$ cat src/rtl/sigma_delta_pkg.sv
// rtl/sigma_delta_pkg.sv - state type and midscale helper for the sigma-delta DAC sample scheduler
package sigma_delta_pkg;

  typedef enum logic [1:0] {
    IDLE     = 2'd0,
    RUN      = 2'd1,
    UNDERRUN = 2'd2
  } sched_state_t;

  function automatic logic [63:0] midscale(input int unsigned bitlen);
    return 64'd1 << (bitlen - 1);
  endfunction

endpackage

$ cat src/rtl/sigma_delta_fifo.sv
// rtl/sigma_delta_fifo.sv - synchronous sample FIFO with flush and occupancy output
module sigma_delta_fifo #(
  parameter int WIDTH = 24,
  parameter int DEPTH = 16
) (
  input  logic                     clk,
  input  logic                     rst,
  input  logic                     flush,
  input  logic                     push,
  input  logic [WIDTH-1:0]         push_data,
  input  logic                     pop,
  output logic [WIDTH-1:0]         head,
  output logic                     full,
  output logic                     empty,
  output logic [$clog2(DEPTH):0]   level
);

  localparam int AW = $clog2(DEPTH);
  localparam logic [AW:0] FULL_LVL = (AW + 1)'(DEPTH);

  logic [WIDTH-1:0] mem_q [DEPTH];
  logic [AW-1:0]    wr_ptr_q, wr_ptr_d;
  logic [AW-1:0]    rd_ptr_q, rd_ptr_d;
  logic [AW:0]      level_q, level_d;
  logic             do_push, do_pop;

  assign full    = (level_q == FULL_LVL);
  assign empty   = (level_q == '0);
  assign level   = level_q;
  assign head    = mem_q[rd_ptr_q];
  assign do_push = push && !full && !flush;
  assign do_pop  = pop && !empty && !flush;

  // Pointers are AW bits wide, so increments wrap modulo DEPTH for free.
  always_comb begin
    wr_ptr_d = wr_ptr_q;
    rd_ptr_d = rd_ptr_q;
    level_d  = level_q;
    if (flush) begin
      wr_ptr_d = '0;
      rd_ptr_d = '0;
      level_d  = '0;
    end else begin
      if (do_push) wr_ptr_d = wr_ptr_q + 1'b1;
      if (do_pop)  rd_ptr_d = rd_ptr_q + 1'b1;
      case ({do_push, do_pop})
        2'b10:   level_d = level_q + 1'b1;
        2'b01:   level_d = level_q - 1'b1;
        default: level_d = level_q;
      endcase
    end
  end

  always_ff @(posedge clk) begin
    if (rst) begin
      wr_ptr_q <= '0;
      rd_ptr_q <= '0;
      level_q  <= '0;
    end else begin
      wr_ptr_q <= wr_ptr_d;
      rd_ptr_q <= rd_ptr_d;
      level_q  <= level_d;
    end
  end

  always_ff @(posedge clk) begin
    if (do_push) mem_q[wr_ptr_q] <= push_data;
  end

endmodule

$ cat src/rtl/sigma_delta_dac_sched.sv
// rtl/sigma_delta_dac_sched.sv - two-source round-robin sample scheduler feeding the sigma-delta DAC
// SIGMA_DELTA_SCHED_HOLD_LAST_EN: underrun fill repeats the last popped sample instead of midscale.
module sigma_delta_dac_sched
  import sigma_delta_pkg::*;
#(
  parameter int DAC_BITLEN  = 24,
  parameter int FIFO_DEPTH  = 16,
  parameter int START_LEVEL = 8,
  parameter int CNT_WIDTH   = 16
) (
  input  logic                          clk,
  input  logic                          rst,
  input  logic                          enable,
  input  logic [DAC_BITLEN-1:0]         s0_data,
  input  logic                          s0_valid,
  output logic                          s0_ready,
  input  logic [DAC_BITLEN-1:0]         s1_data,
  input  logic                          s1_valid,
  output logic                          s1_ready,
  input  logic                          dac_ready,
  output logic [DAC_BITLEN-1:0]         dac_input,
  output logic [$clog2(FIFO_DEPTH):0]   fifo_level,
  output logic                          running,
  output logic [CNT_WIDTH-1:0]          underrun_cnt
);

  localparam int LW = $clog2(FIFO_DEPTH) + 1;
  localparam logic [DAC_BITLEN-1:0] MIDSCALE  = DAC_BITLEN'(midscale(DAC_BITLEN));
  localparam logic [LW-1:0]         START_LVL = LW'(START_LEVEL);

  sched_state_t            state_q, state_d;
  logic                    running_q, running_d;
  logic [DAC_BITLEN-1:0]   dac_input_q, dac_input_d;
  logic [CNT_WIDTH-1:0]    underrun_cnt_q, underrun_cnt_d;
  logic                    last_grant_q, last_grant_d;

  logic                    grant, accept_ok, push, pop, flush;
  logic [DAC_BITLEN-1:0]   push_data, fifo_head, fill;
  logic                    fifo_full, fifo_empty;
  logic [LW-1:0]           level;

  sigma_delta_fifo #(
    .WIDTH (DAC_BITLEN),
    .DEPTH (FIFO_DEPTH)
  ) u_fifo (
    .clk       (clk),
    .rst       (rst),
    .flush     (flush),
    .push      (push),
    .push_data (push_data),
    .pop       (pop),
    .head      (fifo_head),
    .full      (fifo_full),
    .empty     (fifo_empty),
    .level     (level)
  );

  always_comb begin
    if (s0_valid && s1_valid) grant = ~last_grant_q;
    else if (s1_valid)        grant = 1'b1;
    else                      grant = 1'b0;
  end

  // Full blocks both sources even on a popping cycle, keeping ready off the pop path.
  assign accept_ok    = !fifo_full && enable && !rst;
  assign s0_ready     = accept_ok && !grant;
  assign s1_ready     = accept_ok && grant;
  assign push         = (s0_valid && s0_ready) || (s1_valid && s1_ready);
  assign push_data    = grant ? s1_data : s0_data;
  assign last_grant_d = push ? grant : last_grant_q;

`ifdef SIGMA_DELTA_SCHED_HOLD_LAST_EN
  logic [DAC_BITLEN-1:0] hold_q, hold_d;

  always_comb begin
    hold_d = hold_q;
    if (flush)    hold_d = MIDSCALE;
    else if (pop) hold_d = fifo_head;
  end

  always_ff @(posedge clk) begin
    if (rst) hold_q <= MIDSCALE;
    else     hold_q <= hold_d;
  end

  assign fill = hold_q;
`else
  assign fill = MIDSCALE;
`endif

  always_comb begin
    state_d        = state_q;
    dac_input_d    = dac_input_q;
    underrun_cnt_d = underrun_cnt_q;
    pop            = 1'b0;
    flush          = 1'b0;
    if (!enable) begin
      state_d = IDLE;
      flush   = 1'b1;
      if (dac_ready) dac_input_d = MIDSCALE;
    end else begin
      case (state_q)
        IDLE: begin
          if (dac_ready) dac_input_d = MIDSCALE;
          if (level >= START_LVL) state_d = RUN;
        end
        RUN: begin
          if (dac_ready) begin
            if (!fifo_empty) begin
              pop         = 1'b1;
              dac_input_d = fifo_head;
            end else begin
              dac_input_d = fill;
              state_d     = UNDERRUN;
              if (underrun_cnt_q != '1) underrun_cnt_d = underrun_cnt_q + 1'b1;
            end
          end
        end
        UNDERRUN: begin
          if (dac_ready) dac_input_d = fill;
          if (level >= START_LVL) state_d = RUN;
        end
        default: state_d = IDLE;
      endcase
    end
    running_d = (state_d == RUN);
  end

  always_ff @(posedge clk) begin
    if (rst) begin
      state_q        <= IDLE;
      running_q      <= 1'b0;
      dac_input_q    <= MIDSCALE;
      underrun_cnt_q <= '0;
      last_grant_q   <= 1'b1;
    end else begin
      state_q        <= state_d;
      running_q      <= running_d;
      dac_input_q    <= dac_input_d;
      underrun_cnt_q <= underrun_cnt_d;
      last_grant_q   <= last_grant_d;
    end
  end

  assign dac_input    = dac_input_q;
  assign fifo_level   = level;
  assign running      = running_q;
  assign underrun_cnt = underrun_cnt_q;

endmodule

$ cat config.mk
export PLATFORM = asap7
export DESIGN_NAME = sigma_delta_dac_sched
export DESIGN_NICKNAME = d
export VERILOG_FILES = /design/src/rtl/sigma_delta_pkg.sv /design/src/rtl/sigma_delta_fifo.sv /design/src/rtl/sigma_delta_dac_sched.sv
export SDC_FILE = /design/constraint.sdc
export NUM_CORES = 1
export LEC_CHECK = 0
export ABC_AREA = 1
export BUFFER_PORTS_ARGS = -buffer_cell BUFx2_ASAP7_75t_R
export CAP_MARGIN = 5
export CELL_PAD_IN_SITES_DETAIL_PLACEMENT = 0
export CELL_PAD_IN_SITES_GLOBAL_PLACEMENT = 1
export CORE_ASPECT_RATIO = 2
export CORE_MARGIN = 2.5
export CORE_UTILIZATION = 36
export CORNER = BC
export DETAILED_ROUTE_END_ITERATION = 16
export PLACE_DENSITY_LB_ADDON = 0.1
export SETUP_SLACK_MARGIN = 10.0
export SLEW_MARGIN = 20
export SYNTH_ARGS = -nofsm -noshare
export SYNTH_HDL_FRONTEND = slang
export SYNTH_SLANG_ARGS = --single-unit
$ cat constraint.sdc
# times in ps, capacitances in fF
create_clock -name clk -period 330 [get_ports clk]
set_clock_uncertainty 5 [all_clocks]
set_input_delay 66 -clock clk [delete_from_list [all_inputs] [get_ports clk]]
set_output_delay 66 -clock clk [all_outputs]
set_load 0.5 [all_outputs]
After elaboration in Yosys (flattened, before gate mapping)

Memory sizes are Yosys's and may differ from the RTL's. A register that Yosys moved wholly into a read port is not among the register bits.
Cells that the tools add are included.

Flip-flop bits (word level): 57
RAM bits: 384
Output and inout bits: 48
Memories: 1

Memories:

| memory       | words | width | rd ports | clocked after memory_dff | wr ports | RTL line               | RTL |
|---|---|---|---|---|---|---|---|
| u_fifo.mem_q | 16    | 24    | 1        | 1                        | 1        | sigma_delta_fifo.sv:21 | `logic [WIDTH-1:0] mem_q [DEPTH];` |

Add/sub/neg operators: 5
Magnitude comparators: 1
Equal/unequal tests: 9
Mux-type cells: 22
Bitwise operators: 2
Reductions and logical operators: 23

Operators by type and width:

| cell                  | count |
|---|---|
| $mux 24               | 5 |
| $pmux 24 s2           | 1 |
| $add 16x1->16 const B | 1 |
| $ne 16x16->1 const B  | 1 |
| $logic_and 1x1->1     | 11 |
| $pmux 5 s2            | 1 |
| $add 4x1->4 const B   | 2 |
| $mux 1                | 8 |
| $mux 2                | 4 |
| $mux 4                | 2 |
| $eq 2x1->1 const B    | 3 |
| $add 5x1->5 const B   | 1 |
| $eq 5x5->1 const B    | 1 |
| $ge 5x4->1 const B    | 1 |
| $logic_not 5->1       | 1 |
| $reduce_and 5->1      | 1 |
| $sub 5x1->5 const B   | 1 |
| $eq 2x2->1 const B    | 2 |
| $logic_not 1->1       | 4 |
| $ne 4x1->1 const B    | 1 |
| $pmux 2 s2            | 1 |
| $reduce_or 2->1       | 2 |
| $ne 3x3->1 const B    | 1 |
| $logic_not 2->1       | 1 |
| 4 further kinds       | 5 |

Logic depth before layout (Yosys ltp)

Gate-level depths: netlist of run 1.

Depth after elaboration: 11
Gate-level depth with buffers: 15
Depth with buffers taken out: 14

Modules after synthesis

A second synthesis of run 1 with hierarchy kept.

Cells, all modules: 2760
Area, all modules: 332.672 um^2

Modules (own cells, without submodules):

| module                | instances | cells each | area each (um^2) |
|---|---|---|---|
| sigma_delta_fifo      | 1         | 2442       | 294.429 |
| sigma_delta_dac_sched | 1         | 318        | 38.243 |

Worst setup path before layout of run 1

Ideal clock, no wire load.

Path type: input port to flip-flop
Start: in rst
End: reg u_fifo.level_q[3] (netlist: u_fifo.level[3])
Setup time: 15.1 ps
Arrival: 297.9 ps
Data required time: 309.9 ps
Setup slack: 12.0 ps
Stages: 14
Path buffers: 1
Path through: BUFx3 -> INVx3 -> NAND2x2 -> AOI21x1 -> NAND2x2 -> NAND2x1 -> INVx1 -> FAx1 -> INVx1 -> FAx1 -> XOR2x2 -> NAND2x1 -> OAI21x1 -> OA21x2

Word-level cells in the longest chain between the ends: 9
Elaborated cells between the ends (all ways): 14
Those cells by class: 2 x eq/ne; 1 x mux; 11 x reduce/logical

Ends and longest elaborated chain:

| what                                            | RTL line                                                 | RTL |
|---|---|---|
| start, declared                                 | sigma_delta_dac_sched.sv:12                              | `input logic rst,` |
| $logic_not 1->1                                 | sigma_delta_dac_sched.sv:65                              | `assign accept_ok = !fifo_full && enable && !rst;` |
| $logic_and 1x1->1                               | sigma_delta_dac_sched.sv:65                              |  |
| $logic_and 1x1->1 (on tied branches)            | sigma_delta_dac_sched.sv:66, sigma_delta_dac_sched.sv:67 |  |
| $logic_and 1x1->1                               | sigma_delta_dac_sched.sv:68                              | `assign push = (s0_valid && s0_ready) \|\| (s1_valid && s1_ready);` |
| $logic_or 1x1->1                                | sigma_delta_dac_sched.sv:68                              |  |
| $logic_and 1x1->1 (2 in series)                 | sigma_delta_fifo.sv:31                                   | `assign do_push = push && !full && !flush;` |
| $eq 2x1->1 or $eq 2x2->1 (tied branches)        | sigma_delta_fifo.sv:46                                   | `case ({do_push, do_pop})` |
| $pmux 5 s2 or $reduce_bool 2->1 (tied branches) | n/a                                                      |  |
| end signal, assigned                            | sigma_delta_fifo.sv:62                                   | `level_q <= level_d;` |
| end, declared                                   | sigma_delta_fifo.sv:24                                   | `logic [AW:0] level_q, level_d;` |

Several ways; a longest one is shown, not always the timed one.
A chain may end at the register's enable or synchronous reset.

Worst setup path after layout of run 1

Start: reg u_fifo.level_q[2] (netlist: u_fifo.level[2])
End: out s1_ready

Word-level cells in the longest chain between the ends: 5

Ends and longest elaborated chain:

| what                            | RTL line                    | RTL |
|---|---|---|
| $eq 5x5->1                      | sigma_delta_fifo.sv:27      | `assign full = (level_q == FULL_LVL);` |
| $logic_not 1->1                 | sigma_delta_dac_sched.sv:65 |  |
| $logic_and 1x1->1 (2 in series) | sigma_delta_dac_sched.sv:65 |  |
| $logic_and 1x1->1               | sigma_delta_dac_sched.sv:67 | `assign s1_ready = accept_ok && grant;` |
| end, declared                   | sigma_delta_dac_sched.sv:19 | `output logic s1_ready,` |

No other way between the ends.

==> flow_metrics.py, run 1 <==
metrics = {
    "clocking": {
        "path_clk_slew_ps": 16,
        "htreeDepth": 1,
        "cts_setup_buffers": 0,
        "cts_made_buffers": 23,
        "ctsRootBufferMaster": "BUFx16f",
        "cts_resized": 0,
        "postCtsHoldBufs": 0,
        "cts_tree": "built",
        "clk_latency_ps": 68,
        "cts_sinks": 444,
        "cts_max_path_buffers": 3,
    },
    "sta": {
        "finalSetupTns_ps": 0,
        "max_slew.worst_pin.slew_ps": 199.2,
        "rsz0062_at_grt": "false",
        "fin_crit_sh_pct": 92.72,
        "period_minus_slack_ps": 306.0,
        "hold_viol_final": 0,
        "worst_slack_ps": 24.04,
        "setup_viol": 0,
        "hold_ws_ps": 13.38,
        "max_freq_ghz": 3.268,
        "slew_violations": 0,
        "slew_headroom_pct": 37.74,
    },
    "drt": {
        "vias_per_cell": 7.849,
        "wl_m3_um": 5593,
        "drt-initial-drc-count": 264,
        "first_pass_iters": 4,
        "avgRoutedWirePerCell_um": 3.254,
        "route.detailed.drc": 0,
        "num_vias": 24550,
        "ant_nets": 0,
        "wl_m2_um": 3815,
        "wl_um": 10180,
        "m4WireLength_um": 646,
    },
    "cells_and_area": {
        "final_common_cell": "NOR2x1",
        "mostFrequentLayoutCells": "NOR2x1, DFFHQNx1, OA21x2",
        "fillers": 4712,
        "layoutNonFillerInstCount": 3127,
        "antenna_cells": 0,
        "stdcell_area_um2": 375.2,
        "num-nets-final": 2844,
        "area.growth.synth_to_final_pct": 6.326,
        "final_core_util_pct": 38.60,
        "drive_gt1_share_pct": 27.17,
    },
    "synth": {
        "ys_seq_area_share_pct": 36.69,
        "ys_types": 32,
        "yosys_warnings": 1,
        "synth_comb_area_leader": "compound AO/OA/AOI/OAI gates",
        "synthAdderAreaFrac_pct": 0.1157,
        "ys_top_cells_by_area": "DFFHQNx1, NOR2x1, OA21x2",
        "syn-cell-area_um2": 352.9,
        "yosys.area.top_type_share_pct": 36.69,
        "synth-xor-area-share_pct": 0.5909,
        "syn-instance-count": 2793,
        "syn-num-nets": 2849,
        "synthSimpleGateAreaFrac_pct": 23.79,
        "ys_ff_latch": 444,
        "synth_compound_area_share_pct": 31.59,
        "synth_top_area_cell": "DFFHQNx1",
        "syn_avg_cell_area_um2": 0.1263,
    },
    "pwr": {
        "p_total_mw": 4.329,
        "leakagePower_nw": 246.3,
        "ir_drop_mv": 8.146,
        "powerDensity_mw_per_mm2": 11540,
    },
    "floorplan": {
        "core_um2": 972.0,
        "start_util_pct": 36.30,
        "ioPinCount": 102,
        "fp.dieH_um": 49.27,
        "die_area_mm2": 0.001337,
        "dieWidth_um": 27.14,
        "num_rows": 163,
    },
    "setup_path": {
        "critPathRequiredTime_ps": 259,
        "r2r_end": "u_fifo.level[0]",
        "reg2reg_slack_ps": 37,
        "critPathKind": "flop to output port",
        "start_kind": "flop",
        "crit_fanout": 7,
        "cp.arrival_ps": 235,
        "end_kind": "output port",
        "r2r_cells": 11,
        "rr_startpoint": "u_fifo.level[2]",
    },
    "global_routing": {
        "gr-total-overflow": 0,
        "grt.total_usage_pct": 8.925,
        "grt_pass1_wl_um": 14640,
        "grt_pass1_vias": 22640,
        "grt_max_degree": 79,
    },
    "hold_path": {
        "min-delay-start": "rst",
        "min_path_cells": 3,
        "hp-class": "input pin to flop",
        "hold_end": "dac_input[23]",
    },
    "place": {
        "port_buffers": 101,
        "place_hpwl_um": 6470,
        "place_inst": 3089,
        "globalplace.congestion": 0.5563,
        "placed_area_um2": 363.4,
        "pre_cts_ws_ps": 21.63,
    },
    "outcome": {
        "status": "complete, no violations",
    },
    "flow_run": {
        "maxCapViolCount": 0,
    },
}
-- registers in the layout, indices dropped and copies added (netlist names), named ones only --
register	count
u_fifo.mem_q	384
dac_input	24
underrun_cnt	16
u_fifo.level	5
u_fifo.rd_ptr_q	4
u_fifo.wr_ptr_q	4
state_q	2
last_grant_q	1
-- cell type report --
type,count,area [um2],area share [%]
sequential,444,129.5,34.52
inverter,87,4.141,1.104
tap,326,9.506,2.534
timing repair buffer,236,22.32,5.950
clock inverter,6,0.5686,0.1516
multi-input combinational,1996,197.9,52.75
clock buffer,32,11.23,2.992
-- report_power, final --
part | total [mW] | internal (mW) | switching, mW
logic | 0.404 | 0.175 | 0.229
registers | 2.14 | 2.11 | 0.0352
clock network | 1.78 | 1.02 | 0.763
total | 4.33 | 3.30 | 1.03
-- critical path: stages (launching register included) --
cell and delay, ps:
DFFHQNx1 44, NAND2x1 18, NOR2x1 16, AOI21x1 17
NAND2x2 9, BUFx3 22, NOR2x1 17, BUFx2 17
-- how the worst max path moves through the flow --
| stage | start | end | slack, ps | depth (start not counted) |
|---|---|---|---|---|
| CTS | u_fifo.level[2] | s1_ready | 17 | 7 |
| global placement | rst | u_fifo.level[3] | 16 | 14 |
| floorplan | rst | u_fifo.level[3] | 12 | 14 |
| global route | u_fifo.level[2] | s1_ready | 15 | 7 |
| detailed placement | rst | u_fifo.level[3] | 22 | 14 |
| finish | u_fifo.level[2] | s1_ready | 24 | 7 |
-- layer usage --
layer  global-route usage, %  vias to the layer above  share of wire, %
M7                         0                        -                 0
M6                         0                        0                 0
M5                    0.9397                        0               1.2
M4                     1.386                       82               6.3
M3                     20.88                     1044                55
M2                     19.24                    14270                37
M1                         -                     9153                 -
-- kinds of logic after synthesis --
logic type,after synthesis
XOR/XNOR,13
adder cells (fa/ha/maj),2
AO/OA/AOI/OAI,1059
AND/OR/NAND/NOR,922
flip-flops,444
buffers and inverters,353
-- cell usage after synthesis, drive strengths merged --
library cell,n
AND2,12
AND3,7
AND4,2
AO21,218
AO22,1
AOI21,273
BUF,266
DFFHQN,444
FA,2
INV,87
NAND2,70
NAND3,21
NOR2,801
NOR3,3
OA21,392
OA211,27
OAI21,148
OR2,1
OR3,3
OR4,1
OR5,1
XOR2,13
Power figures use the tool's default switching activity.
==> inputs of run 2 (changes only) <==
clock period = 386 ps   (was 330 ps; I/O delays follow)
==> run 2 against run 1 <==
Effect of this change: clock-buffer cell count up 3; power down 15%; first-iteration DRC count up 25%; sequential power down 14%; worst hold slack better by 12 ps; setup slack better by 17 ps; register-to-register slack better by 17 ps; wire length about the same; highest routed layer unchanged; utilization down 0.42 points; largest cell class unchanged; final cell count down 1.2%; non-clock buffer count down 38.
==> flow_metrics.py, run 2 (synthesis results as in run 1) <==
metrics = {
    "outcome": {
        "status": "complete, no violations",
    },
    "clocking": {
        "cts_resized": 0,
        "postCtsHoldBufs": 0,
        "ctsRootBufferMaster": "BUFx16f",
        "cts_setup_buffers": 0,
        "cts_sinks": 444,
        "cts_made_buffers": 23,
        "htreeDepth": 1,
        "cts_max_path_buffers": 3,
        "clk_latency_ps": 68,
        "cts_tree": "built",
        "path_clk_slew_ps": 18,
    },
    "drt": {
        "num_vias": 24090,
        "wl_um": 10180,
        "vias_per_cell": 7.795,
        "route.detailed.drc": 0,
        "drt-initial-drc-count": 330,
        "first_pass_iters": 6,
        "avgRoutedWirePerCell_um": 3.296,
        "ant_nets": 0,
    },
    "cells_and_area": {
        "final_common_cell": "NOR2x1",
        "num-nets-final": 2807,
        "drive_gt1_share_pct": 26.16,
        "antenna_cells": 0,
        "final_core_util_pct": 38.18,
        "area.growth.synth_to_final_pct": 5.165,
        "largest_register_ffs": 384,
        "mostFrequentLayoutCells": "NOR2x1, DFFHQNx1, OA21x2",
        "regMostFlops": "u_fifo.mem_q",
    },
    "global_routing": {
        "top_usage_layer": "M3",
        "grtUsagem3_pct": 20.88,
        "gr-total-overflow": 0,
        "grt.total_usage_pct": 8.927,
        "grt_util_m4_pct": 1.487,
        "grt_max_degree": 97,
        "grt_pass1_wl_um": 14610,
        "grt_pass1_vias": 22510,
        "m2_usage_pct": 19.15,
    },
    "sta": {
        "max_freq_ghz": 2.896,
        "setup_viol": 0,
        "finalSetupTns_ps": 0,
        "rsz0062_at_grt": "false",
        "hold_viol_final": 0,
        "period_minus_slack_ps": 345.3,
        "max_slew.worst_pin.slew_ps": 192.6,
        "fin_crit_sh_pct": 89.46,
        "slew_headroom_pct": 39.82,
        "slew_violations": 0,
    },
    "floorplan": {
        "start_util_pct": 36.30,
        "fp.dieH_um": 49.27,
        "ioPinCount": 102,
        "dieWidth_um": 27.14,
        "core_um2": 972.0,
        "num_rows": 163,
        "die_area_mm2": 0.001337,
    },
    "hold_path": {
        "hp-class": "input pin to flop",
        "min-delay-start": "rst",
    },
    "setup_path": {
        "end_kind": "output port",
        "critPathTopFamily": "compound AO/OA/AOI/OAI gates",
        "slowest_delay_ps": 55,
        "crit_buf_inv": 2,
        "critPathKind": "flop to output port",
        "start_kind": "flop",
        "cp.arrival_ps": 263,
        "cp_slowest_cell": "OAI21x1",
        "critPathLaunch": "last_grant_q",
        "critPathRequiredTime_ps": 304,
        "crit_fanout": 27,
        "path_cells": "BUFx3 > OAI21x1 > NOR2x1 > BUFx2",
    },
    "pwr": {
        "p_comb_share_pct": 9.2,
        "internal_power_mw": 2.794,
        "switching_share_pct": 23.75,
        "p_seq_share_pct": 49.9,
        "p_switching_uw": 870.3,
        "ir_drop_mv": 9.697,
        "powerDensity_mw_per_mm2": 9874,
        "leakagePower_nw": 240.8,
        "clkPwrFrac_pct": 40.9,
    },
    "flow_run": {
        "maxCapViolCount": 0,
    },
    "place": {
        "place_hpwl_um": 6367,
        "globalplace.congestion": 0.5547,
        "port_buffers": 101,
    },
}
[run 2: cell count changes in the layout (fill, tap and decap cells not counted)]
| cell | change |
|---|---|
| CKINVDCx14 | +1 |
| BUFx6f | -13 |
| OAI21x1 | +1 |
| BUFx4f | -4 |
| BUFx2 | +8 |
| INVx8 | -1 |
| BUFx12 | -1 |
| INVx3 | -1 |
| BUFx3 | -25 |
| INVx5 | -2 |
[run 2: final timing paths]
kind / end / slack [ps] / cells after the start
setup / recovery: s1_ready / 41 / 4
hold / removal: underrun_cnt[14] / 26 / 4
setup reg to reg: dac_input[15] / 54 / 8
hold reg to reg: u_fifo.mem_q[1][23] / 42 / 2
[run 2: final cells by class]
type	count	area (um2)
Fill cell	4725	600.9
Sequential cell	444	129.5
Inverter	87	4.141
Clock inverter	3	0.5540
Timing Repair Buffer	198	18.24
Multi-Input combinational cell	1997	198.0
Clock buffer	35	11.11
Tap cell	326	9.506
[run 2: routing by layer]
| layer | wire length, um | up-vias |
|---|---|---|
| M6 | 0 | 0 |
| M2 | 3823 | 13950 |
| M1 | - | 9081 |
| M4 | 640 | 87 |
| M5 | 117 | 0 |
| M3 | 5603 | 971 |
| M7 | 0 | - |
[run 2: power groups by stage]
| stage | combinational [mW] | clock [mW] | sequential (mW) |
|---|---|---|---|
| after CTS | 0.338 | 1.52 | 1.83 |
| after global placement | 0.334 | 0 | 1.89 |
| after detailed placement | 0.335 | 0 | 1.89 |
| final | 0.336 | 1.50 | 1.83 |
| after global routing | 0.350 | 1.56 | 1.83 |
| after floorplan | 0.299 | 0 | 1.89 |
[run 2: stage by stage]
stage	setup slack, ps	power [mW]	hold slack [ps]	cells	instance area (um2)
after floorplan	56.84	2.190	38.48	2793	352.9
after global placement	39.40	2.227	41.27	3051	359.3
after detailed placement	41.33	2.230	41.16	3051	359.3
after CTS	32.13	3.687	14.02	3090	371.1
after global routing	28.56	3.740	19.23	3090	371.1
final	40.68	3.664	25.52	3090	371.1
[run 2: worst reg2reg max path, stage by stage (launching register included)]
cell and delay (ps):
DFFHQNx3 79, INVx3 66, BUFx6f 33, AO21x1 75, AOI21x1 11, OAI21x1 10, AOI21x1 15, OAI21x1 14
AOI21x1 13
==> inputs of run 3 (changes only) <==
--- a/config.mk
+++ b/config.mk
@@ -7,4 +7,5 @@
 export LEC_CHECK = 0
 export ABC_AREA = 1
+export ABC_CLOCK_PERIOD_IN_PS = 386
 export BUFFER_PORTS_ARGS = -buffer_cell BUFx2_ASAP7_75t_R
 export CAP_MARGIN = 5
--- a/constraint.sdc
+++ b/constraint.sdc
@@ -4,3 +4,3 @@
 set_input_delay 77.2 -clock clk [delete_from_list [all_inputs] [get_ports clk]]
 set_output_delay 77.2 -clock clk [all_outputs]
-set_load 0.5 [all_outputs]
+set_load 1 [all_outputs]
==> run 3 against run 2 <==
Effect of this change: global-route usage about the same; non-clock buffer count decreased by 3; clock-buffer cell count decreased by 1; critical path depth unchanged; design area about the same; combinational power about the same; power increased by 0.58%; worst hold slack got worse by 1.9 ps; via count decreased by 0.37%; final cell count about the same; largest cell class unchanged.
==> flow_metrics.py, run 3 (synthesis results as in run 1) <==
metrics = {
    "place": {
        "globalplace.congestion": 0.5578,
        "place_hpwl_um": 6316,
        "port_buffers": 101,
    },
    "setup_path": {
        "start_kind": "flop",
        "critPathRequiredTime_ps": 304,
        "slowest_delay_ps": 52,
        "path_cells": "BUFx3 > OAI21x1 > NOR2x1 > BUFx2",
        "cp_slowest_cell": "OAI21x1",
        "critPathKind": "flop to output port",
        "crit_fanout": 27,
        "cp.arrival_ps": 258,
        "end_kind": "output port",
    },
    "cells_and_area": {
        "final_common_cell": "NOR2x1",
        "antenna_cells": 0,
        "num-nets-final": 2803,
        "regMostFlops": "u_fifo.mem_q",
        "mostFrequentLayoutCells": "NOR2x1, DFFHQNx1, OA21x2",
        "drive_gt1_share_pct": 26.13,
        "largest_register_ffs": 384,
        "fillers": 4721,
        "area.growth.synth_to_final_pct": 5.103,
    },
    "drt": {
        "m4WireLength_um": 602,
        "wl_m3_um": 5607,
        "route.detailed.drc": 0,
        "vias_per_cell": 7.770,
        "avgRoutedWirePerCell_um": 3.292,
        "wl_m2_um": 3863,
        "num_vias": 24000,
        "first_pass_iters": 4,
        "ant_nets": 0,
        "drt-initial-drc-count": 337,
        "wl_um": 10170,
    },
    "clocking": {
        "cts_setup_buffers": 0,
        "cts_max_path_buffers": 3,
        "cts_tree": "built",
        "clk_latency_ps": 69,
        "postCtsHoldBufs": 0,
        "htreeDepth": 1,
        "cts_sinks": 444,
        "cts_resized": 0,
        "path_clk_slew_ps": 16,
        "cts_made_buffers": 22,
        "ctsRootBufferMaster": "BUFx16f",
    },
    "pwr": {
        "leakagePower_nw": 240.0,
        "ir_drop_mv": 8.391,
        "powerDensity_mw_per_mm2": 9938,
    },
    "floorplan": {
        "num_rows": 163,
        "core_um2": 972.0,
        "start_util_pct": 36.30,
        "dieWidth_um": 27.14,
        "die_area_mm2": 0.001337,
        "fp.dieH_um": 49.27,
        "ioPinCount": 102,
    },
    "sta": {
        "max_slew.worst_pin.slew_ps": 175.1,
        "max_freq_ghz": 2.941,
        "finalSetupTns_ps": 0,
        "slew_headroom_pct": 45.27,
        "hold_viol_final": 0,
        "rsz0062_at_grt": "false",
        "slew_violations": 0,
        "period_minus_slack_ps": 340.0,
        "fin_crit_sh_pct": 88.08,
        "hold_ws_ps": 23.60,
        "setup_viol": 0,
    },
    "global_routing": {
        "gr-total-overflow": 0,
        "grt_pass1_vias": 22360,
        "grt_max_degree": 97,
        "grt_pass1_wl_um": 14610,
        "grt.total_usage_pct": 8.914,
    },
    "outcome": {
        "status": "complete, no violations",
    },
    "hold_path": {
        "hp-class": "input pin to flop",
    },
    "flow_run": {
        "maxCapViolCount": 0,
    },
}
==> run 3: per-layer routing <==
metal / track usage [%] / share of wire, %
M2: 19.08 / 38
M5: 0.8080 / 0.93
M4: 1.614 / 5.9
M7: 0 / 0
M3: 20.90 / 55
M6: 0 / 0
==> run 3: stage by stage <==
| stage | utilization (%) | std cells | power [mW] | setup slack (ps) | instance area [um2] |
|---|---|---|---|---|---|
| detailed placement | 36.93 | 3048 | 2.230 | 38.39 | 358.9 |
| CTS | 38.16 | 3089 | 3.711 | 35.58 | 370.9 |
| finish | 38.16 | 3089 | 3.686 | 45.99 | 370.9 |
| global route | 38.16 | 3089 | 3.763 | 25.74 | 370.9 |
| floorplan | - | 2793 | 2.190 | 56.84 | 352.9 |
| global placement | 36.93 | 3048 | 2.227 | 36.04 | 358.9 |
==> run 3: worst max-delay path, delay by kind of cell (launching register included) <==
kind / cells / cell delay, ps
compound gates: 1 / 52
buf+inv: 2 / 50
flops: 1 / 36
simple gates: 1 / 35
==> run 3: worst paths after layout <==
kind                            slack, ps             endpoint           startpoint  cells past startpoint
worst max-delay path                   46             s1_ready         last_grant_q                      4
worst min-delay path                   24     underrun_cnt[15]                  rst                      3
worst max register to register         68      u_fifo.level[0]      u_fifo.level[3]                     11
worst min register to register         42  u_fifo.mem_q[9][23]  u_fifo.mem_q[9][23]                      2
==> run 3: power by group <==
group / switching, mW / internal (mW)
logic: 0.197 / 0.139
clock network: 0.646 / 0.875
registers: 0.0299 / 1.80
==> run 3: cell type report <==
class,count,area (um2),area share (%)
Clock buffer,34,11.33,3.055
Inverter,87,4.141,1.116
Clock inverter,6,0.4957,0.1337
Tap cell,326,9.506,2.563
Sequential cell,444,129.5,34.93
Timing Repair Buffer,195,17.86,4.816
Multi-Input combinational cell,1997,198.0,53.39
